## config.mk

```make
export PLATFORM = asap7
export DESIGN_NAME = addr_delay_line
export DESIGN_NICKNAME = d
export VERILOG_FILES = /design/src/rtl/addr_delay_line.sv
export SDC_FILE = /design/constraint.sdc
export NUM_CORES = 1
export LEC_CHECK = 0
export BUFFER_PORTS_ARGS = -buffer_cell BUFx2_ASAP7_75t_R
export CAP_MARGIN = 0
export CORE_UTILIZATION = 60
export CORNER = WC
export DETAILED_ROUTE_END_ITERATION = 10
export PLACE_DENSITY = 0.79
export RECOVER_POWER = 25
export SLEW_MARGIN = 20
export SYNTH_ARGS = -nofsm -noshare
export SYNTH_HDL_FRONTEND = slang
export SYNTH_SLANG_ARGS = --single-unit
```

## constraint.sdc

```tcl
# times in ps, capacitances in fF
create_clock -name Clock -period 910 [get_ports Clock]
set_clock_uncertainty 5 [all_clocks]
set_input_delay 0 -clock Clock [delete_from_list [all_inputs] [get_ports Clock]]
set_output_delay 0 -clock Clock [all_outputs]
set_load 2 [all_outputs]
```

## src/rtl/addr_delay_line.sv

```systemverilog
// Depth-configurable address/data delay line with run-time tap select, per-stage valids,
// stall, flush and settle indicator. Optional stage parity via `ADDR_DLY_PARITY_EN.
module addr_delay_line #(
  parameter int unsigned DATA_W      = 14,
  parameter int unsigned MAX_DEPTH   = 16,
  parameter int unsigned DEPTH_W     = 5,
  parameter int unsigned DLY_DEFAULT = 9
) (
  input  logic               Clock,
  input  logic               Reset_n,
  input  logic               CE,
  input  logic               Flush,
  input  logic               DLY_LOAD,
  input  logic [DEPTH_W-1:0] DLY_SEL,
  input  logic [DATA_W-1:0]  DIN,
  input  logic               DIN_VALID,
  output logic [DATA_W-1:0]  DOUT,
  output logic               DOUT_VALID,
  output logic               BUSY,
  output logic               PERR
);

  localparam int unsigned CNT_W = $clog2(MAX_DEPTH + 2);

  typedef enum logic {RUN, SETTLE} state_e;

  logic [DATA_W-1:0]    s_q [MAX_DEPTH];
  logic [MAX_DEPTH-1:0] v_q;
  logic [DEPTH_W-1:0]   dly_q;
  logic [CNT_W-1:0]     cnt_q;
  state_e               state_q;
  logic [DATA_W-1:0]    dout_q;
  logic                 dout_v_q;

  logic [DATA_W-1:0]    tap_data;
  logic                 tap_valid;
  logic [DEPTH_W-1:0]   sel_clamped;
  logic                 clear;

  assign clear       = Flush | DLY_LOAD;
  assign sel_clamped = (DLY_SEL > DEPTH_W'(MAX_DEPTH)) ? DEPTH_W'(MAX_DEPTH) : DLY_SEL;

`ifdef ADDR_DLY_PARITY_EN
  logic [MAX_DEPTH-1:0] p_q;
  logic                 tap_par;
  logic                 perr_q;
`endif

  // Tap mux: dly_q==0 bypasses the stages; otherwise stage dly_q-1 is selected.
  always_comb begin
    tap_data  = DIN;
    tap_valid = DIN_VALID;
`ifdef ADDR_DLY_PARITY_EN
    tap_par   = ^DIN;
`endif
    for (int unsigned i = 0; i < MAX_DEPTH; i++) begin
      if (dly_q == DEPTH_W'(i + 1)) begin
        tap_data  = s_q[i];
        tap_valid = v_q[i];
`ifdef ADDR_DLY_PARITY_EN
        tap_par   = p_q[i];
`endif
      end
    end
  end

  always_ff @(posedge Clock or negedge Reset_n) begin
    if (!Reset_n) begin
      for (int unsigned i = 0; i < MAX_DEPTH; i++) s_q[i] <= '0;
      v_q      <= '0;
      dout_q   <= '0;
      dout_v_q <= 1'b0;
      dly_q    <= DEPTH_W'(DLY_DEFAULT);
      cnt_q    <= '0;
      state_q  <= RUN;
`ifdef ADDR_DLY_PARITY_EN
      p_q      <= '0;
      perr_q   <= 1'b0;
`endif
    end else begin
      if (CE) begin
        s_q[0] <= DIN;
        for (int unsigned i = 1; i < MAX_DEPTH; i++) s_q[i] <= s_q[i-1];
        v_q      <= {v_q[MAX_DEPTH-2:0], DIN_VALID};
        dout_q   <= tap_data;
        dout_v_q <= tap_valid;
`ifdef ADDR_DLY_PARITY_EN
        p_q      <= {p_q[MAX_DEPTH-2:0], ^DIN};
        perr_q   <= tap_valid & ((^tap_data) != tap_par);
`endif
      end
      // Flush/load override the shift so a new-tap output can never pair with stale valids.
      if (clear) begin
        v_q      <= '0;
        dout_v_q <= 1'b0;
`ifdef ADDR_DLY_PARITY_EN
        perr_q   <= 1'b0;
`endif
      end
      if (DLY_LOAD) begin
        dly_q   <= sel_clamped;
        cnt_q   <= CNT_W'(sel_clamped) + CNT_W'(1);
        state_q <= SETTLE;
      end else if (state_q == SETTLE && CE) begin
        cnt_q <= cnt_q - CNT_W'(1);
        if (cnt_q == CNT_W'(1)) state_q <= RUN;
      end
    end
  end

  assign DOUT       = dout_q;
  assign DOUT_VALID = dout_v_q;
  assign BUSY       = (state_q == SETTLE);
`ifdef ADDR_DLY_PARITY_EN
  assign PERR       = perr_q;
`else
  assign PERR       = 1'b0;
`endif

endmodule

```

==> metrics, run 1 <==
WL/cell between 2 and 2.5 um; Pwr Total 0.0007072 W; Critical Path End Type flip-flop; Crit Path Category reg -> reg; all-layer global routing usage 0.1203; fmax about 1.4 GHz; Reg area 100.8 um2; # IOs 42; Post-DP HPWL about 2700 um; routed wl M4 approximately 480 um; Final Util 0.6996; RSZ-0062 raised after global routing false; ys flop type DFFASRHQNx1; Clock Power Share 0.317; synthesized area 198.7 um2; grt total ovfl 0; critical-path maximum fanout 23; Gate Count Post-Synth between 1,000 and 1,500; Max clock buf depth 3; WHS Path Cells 6; final hold violations 0; Max Cap Viol 0; # setup viols final 0; die footprint just over 400 um2; routability cong. between 0.5 and 0.6; Port Buffer Count 40; Seq/Total Area, Yosys 0.5075; Die H about 20 um; fin. max-slew vios 237; Worst-Skew Late Latency ~140 ps; Final ANT Viol Nets 0; Psw a little over 0.0002 W; worst reg2reg path depth 7; Final min period between 600 and 700 ps; row count 67; dpl cell area 211.1 um2; outcome complete, but fails checks; pin count of the biggest net entering global routing just under 90; Worst-Margin Slew about 590 ps; slowest CP cell DFFASRHQNx1; Final Cell Area approximately 230 um2; area leader, netlist DFFASRHQNx1; htree depth 2; WP depth 7; Die Span X 20.20 um; initial core utilization 0.6054; synthesis warning total 1; core area about 330 um2; proportion of layout cells with a drive suffix above 1 0.3503; CTS tree built; Netlist cell types 39; ANT cells 0; fin crit share 0.7627; Fin Setup TNS 0 ps; cell repeated most along the worst path AO21x1; Buf/Inv on CP 2; Area contributors post-synth DFFASRHQNx1 (51%), OA21x2 (11%), NAND2x1 (8.9%), INVx1 (3.1%), OA22x2 (3.1%); # fillers between 1,500 and 2,000; first-pass GRT wire length 6410 um; register share of total power 0.468; Internal slightly above 0.0005 W; CP top delay family compound AO/OA/AOI/OAI gates; power per cell area slightly above 3000 mW/mm2; area of the multi-input gates ~84 um2; TritonCTS Buffers 34; top cell type's share of synthesized area 0.5075; switch share 0.2851; routed via count ~14,000; Final #Nets ~1,700; Via density around 7.5; vias in the first global route around 12,000; first drt pass iteration count 4; overall routed net length between 4000 and 5000 um; worst path cell trace INVx1, BUFx2, AND3x1, AOI21x1, AO21x1, AO21x1, AOI22x1; Critical Path RT 993 ps; Worst EP arrival 778 ps; most frequent cell after synthesis DFFASRHQNx1; area delta synth->final 15.56%; startpoint types flip-flop; crit-path max cell delay 157 ps; Routed M3 length 2053 um; clock root buffer BUFx4; Combinational Power Share 0.215; worst IR drop on VDD ~1 mV; M2 Wirelength 1450 um; Iter 0 DRT Violations about 460; clk sink count 266; Syn Area/Cell between 0.15 and 0.2 um2; violations in the final reports slew limit; async set-reset flop share out of synthesis 1.000; DRC errors left 0; worst min path class in -> reg; Synth top cells by count DFFASRHQNx1 (266), OA21x2 (215), NAND2x1 (202), INVx1 (143), BUFx2 (81); #FFs+latches synth 266; P_leak approximately 2200 nW; Clock transition at path regs between 20 and 25 ps; Rel. slew slack -0.8370
cells in the final DEF (no fill, tap or decap), types with 2 or more instances in the layout:
master and instances:
AOI21x1 19, OAI22x1 20, BUFx8 40, INVx3 2
BUFx4f 2, OR2x2 2, AO21x1 61, AND4x1 17
OR4x1 16, AO221x1 32, NOR2x1 15, XOR2x2 2
OAI21x1 2, XNOR2x2 5, OR4x2 3, AND3x1 12
OR3x1 23, OA222x2 15, NAND2x1 202, OA21x2 215
BUFx2 181, OA22x2 42, OA211x2 44, NAND2x2 2
TIEHIx1 266, BUFx3 2, INVx1 142, AOI22x1 15
AND2x2 20, BUFx6f 3, BUFx4 6, AND4x2 3
DFFASRHQNx1 266
power groups by stage:
stage          sequential [W]  combinational, W  clock, W
2_1_floorplan        0.000326          0.000123         0
3_3_place_gp         0.000334          0.000138         0
3_5_place_dp         0.000335          0.000140         0
4_1_cts              0.000330          0.000149  0.000224
5_1_grt              0.000334          0.000160  0.000234
6_report             0.000331          0.000152  0.000224
timing repair:
action,4_1_cts,5_1_grt
setup buffers,0,0
hold buffers,125,0
endpoints found under the hold margin,182,0
worst register-to-register path, delay by kind of cell, from the launching register on:
| kind | cells | stage delay, ps |
|---|---|---|
| compound gates | 4 | 228 |
| buf+inv | 2 | 125 |
| flops | 1 | 157 |
| simple gates | 1 | 132 |
final cells by class:
class | count | share of cell area
Multi-Input combinational cell | 793 | 0.3654
Timing Repair Buffer | 182 | 0.06337
Inverter | 145 | 0.02800
Clock buffer | 56 | 0.03588
Tap cell | 134 | 0.01702
Sequential cell | 266 | 0.4391
Tie cell | 267 | 0.05086
Clock inverter | 1 | 0.0003175
stage by stage:
step,std cells,hold slack [ps],worst slack (ps)
floorplan,1566,-47.84,373.9
global placement,1657,30.34,238.0
detailed placement,1657,27.66,225.6
CTS,1839,0.9083,215.2
global route,1844,5.406,200.9
finish,1844,5.174,215.9
flip-flops by register name, indices dropped and copies added, names as in the netlist:
signal and flops:
BUSY 1, DOUT 14, DOUT_VALID 1, cnt_q 5
dly_q 5, s_q 224, v_q 16
worst paths after layout:
| path | from | to | slack (ps) |
|---|---|---|---|
| max | dly_q[1] | DOUT[8] | 216 |
| min | CE | DOUT[1] | 5 |
| max reg2reg | dly_q[1] | DOUT[8] | 216 |
| min reg2reg | BUSY | BUSY | 81 |
| max in group asynchronous | Reset_n | s_q[192] | 627 |
| min in group asynchronous | Reset_n | s_q[223] | 12 |
layer usage:
layer | up-vias | track usage | share of wire
M6 | 0 | 0 | 0
M5 | 0 | 0.02175 | 0.023
M4 | 83 | 0.02151 | 0.12
M1 | 5009 | - | -
M2 | 7811 | 0.3035 | 0.36
M7 | - | 0 | 0
M3 | 999 | 0.2450 | 0.50
cell families (layout without fill, tap and decap cells):
logic type	after synthesis	after routing	share of synthesized area
AO/OA/AOI/OAI	468	468	0.2713
XOR/XNOR	7	7	0.005650
buffers and inverters	240	384	0.06978
flip-flops	266	266	0.5075
other	2	267	0.0004403
AND/OR/NAND/NOR	318	318	0.1454
(Power assumes the default switching activity.)
==> inputs of run 2 (changes only) <==
Settings changed: ABC_AREA from default to 1, CORE_UTILIZATION 60 to 57.
Clock period 910 ps to 620 ps, I/O delays scaled along.
==> run 2 against run 1 <==
Net effect: the run ends with slew limit, setup timing unresolved; hold slack better by 8.2 ps; flip-flop and latch count stayed put; clock-buffer cell count rose by 1; register-to-register slack lost 220 ps; cell area up 11%; first-iteration DRC count is 6.3% lower; synthesized cell count up 25%; via count grew 9.6%; maximum frequency increased by 12%; combinational power increased by 66%.
==> metrics, run 2 <==
slowest CP cell DFFASRHQNx1; overall routed net length 4337 um; synthesized area roughly 220 um2; worst IR drop on VDD around 1.6 mV; Worst Slack Setup Final -0.6192 ps; all-layer global routing usage 0.1136; Area contributors post-synth DFFASRHQNx1 (46%), AO21x1 (12%), NOR2x1 (10%), AOI21x1 (5.8%), OAI21x1 (5.6%); Clock transition at path regs between 20 and 25 ps; # IOs 42; violations in the final reports slew limit, setup timing; grt total ovfl 0; routed via count roughly 15,000; outcome complete, but fails checks; async set-reset flop share out of synthesis 1.000; CTS tree built; switch share 0.3209; dpl cell area approximately 230 um2; first drt pass iteration count 6; # placed instances 2,026; Worst-Skew Late Latency around 140 ps; Post-DP HPWL about 2700 um; commonest cells after routing, fill and taps aside AO21x1 (304), DFFASRHQNx1 (266), TIEHIx1 (266); P_leak 2510 nW; row count between 70 and 80; crit-path max cell delay 109 ps; Internal between 0.0006 and 0.0007 W; Max clock buf depth 3; Die H 21.60 um; Clock Power Share 0.325; TritonCTS Buffers 35; fin crit share 1.001; pin count of the biggest net entering global routing 89; Final ANT Viol Nets 0; fin cells 2,220; die footprint between 400 and 500 um2; register share of total power 0.421; Syn Area/Cell 0.1349 um2; worst path cell trace INVx1, AND3x4, NAND2x2, BUFx6f, NOR2x1, AOI21x1, AOI21x1, OAI21x1, AOI21x1, OAI21x1, AOI21x1, OAI21x1, AOI21x1, OAI21x1, AOI21x1, OAI21x1, AOI21x1, OAI21x1; critical-path maximum fanout 8; Worst-Margin Slew 497.9 ps; # setup viols final 1; Routed M3 length 2292 um; htree depth 2; routability cong. around 0.57; Final #Nets approximately 2,100; max reg flops ~220; Psw about 0.00032 W; Final min period 620.6 ps; most frequent cell after synthesis AO21x1; routed wl M4 ~480 um; core area 380.0 um2; Via density 6.865; Final Cell Area approximately 250 um2; Rel. slew slack -0.5559; fmax ~1.6 GHz; Netlist cell types 39; Max Cap Viol 0; Port Buffer Count 40; fin. max-slew vios 66; top cell type's share of synthesized area 0.4605; final hold violations 0; synthesis warning total 1; M2 Wirelength about 1500 um; area delta synth->final 15.92%; first-pass GRT wire length 6973 um; Combinational Power Share 0.254; #FFs+latches synth about 270; Crit Path Category reg -> reg; Critical Path End Type flip-flop; initial core utilization 0.5762; Seq/Total Area, Yosys 0.4605; ANT cells 0; startpoint types flip-flop; clk sink count between 200 and 300; Critical Path RT between 700 and 800 ps; Worst EP arrival between 700 and 800 ps; most common cell after layout, fill and taps aside AO21x1; DRC errors left 0; WL/cell 1.954 um; proportion of layout cells with a drive suffix above 1 0.1835; Synth top cells by count AO21x1 (304), DFFASRHQNx1 (266), NOR2x1 (251), INVx1 (236), AOI21x1 (109); vias in the first global route around 14,000; ys flop type DFFASRHQNx1; cell repeated most along the worst path AOI21x1; Iter 0 DRT Violations 430; Gate Count Post-Synth approximately 1,600; RSZ-0062 raised after global routing true; Die Span X between 20 and 25 um; register bank with the most flops s_q; Final Util 0.6679; area leader, netlist DFFASRHQNx1; worst min path class in -> reg; power per cell area between 3000 and 4000 mW/mm2; clock root buffer BUFx4
[run 2: cell count changes after synthesis, moves of 29 or more]
cell / before / now
AND3x1: 12 / 41
AO21x1: 61 / 304
AO221x1: 32 / 2
AOI21x1: 19 / 109
INVx1: 143 / 236
NAND2x1: 202 / 79
NOR2x1: 15 / 251
OA211x2: 44 / 0
OA21x2: 215 / 18
OA22x2: 42 / 0
OAI21x1: 2 / 105
[run 2: layer usage]
| layer | global-route usage | share of wire |
|---|---|---|
| M6 | 0 | 0 |
| M3 | 0.2406 | 0.53 |
| M7 | 0 | 0 |
| M4 | 0.02284 | 0.11 |
| M5 | 0.02104 | 0.024 |
| M2 | 0.2711 | 0.34 |
[run 2: power by group through the flow]
stage / logic [W] / registers [W] / clock network [W]
after detailed placement: 0.000236 / 0.000425 / 0
final: 0.000253 / 0.000419 / 0.000324
after global placement: 0.000233 / 0.000424 / 0
after floorplan: 0.000200 / 0.000419 / 0
after global routing: 0.000268 / 0.000423 / 0.000340
after CTS: 0.000248 / 0.000419 / 0.000326
[run 2: what timing repair did]
item                                    CTS  global route
hold buffers                            116             3
cloned                                    0             5
endpoints found under the setup margin    4            15
pin swaps                                 1             4
endpoints found under the hold margin   244            19
setup buffers                             0             9
[run 2: logic make-up (layout without fill, tap and decap cells)]
family	count (synthesis)	after routing	synth area share
AOI/OAI and AO/OA	557	557	0.2568
and+or+nand+nor	454	454	0.1923
buffers and inverters	344	532	0.08996
DFF	266	266	0.4605
other	2	267	0.0003995
[run 2: worst paths after layout]
kind                            start        to  slack, ps  cells past startpoint
max                          dly_q[1]  DOUT[11]       -0.6                     18
min                        DLY_SEL[4]  dly_q[0]         13                      7
max reg2reg                  dly_q[1]  DOUT[11]       -0.6                     18
min reg2reg                  s_q[124]  s_q[124]         91                      1
max in group asynchronous     Reset_n  dly_q[3]        142                     10
min in group asynchronous     Reset_n  s_q[122]         23                      8
[run 2: layout make-up]
| type | instances | area [um2] |
|---|---|---|
| flip-flops and latches | 266 | 100.8 |
| tie cells | 267 | 11.68 |
| fillers | 1818 | 126.2 |
| repair buffers | 234 | 19.60 |
| multi-input cells | 1011 | 98.60 |
| clock buffers | 57 | 8.136 |
| well taps | 144 | 4.199 |
| inverters | 241 | 10.76 |
[run 2: critical path, delay by kind of cell (launching register included)]
kind	cells	cell delay [ps]
flops	1	109
compound gates	13	291
buf+inv	2	78
simple gates	3	99
[run 2: stage by stage]
stage | total power, W | TNS [ps] | setup slack (ps) | hold WS [ps]
after floorplan | 0.0006191 | 0 | 23.51 | -47.84
after CTS | 0.0009936 | 0 | 0.3799 | 0.4112
after global placement | 0.0006564 | 0 | 17.04 | 24.10
after global routing | 0.001031 | -299.5 | -28.74 | 4.957
final | 0.0009963 | -0.6192 | -0.6192 | 13.36
after detailed placement | 0.0006606 | 0 | 4.650 | 23.56
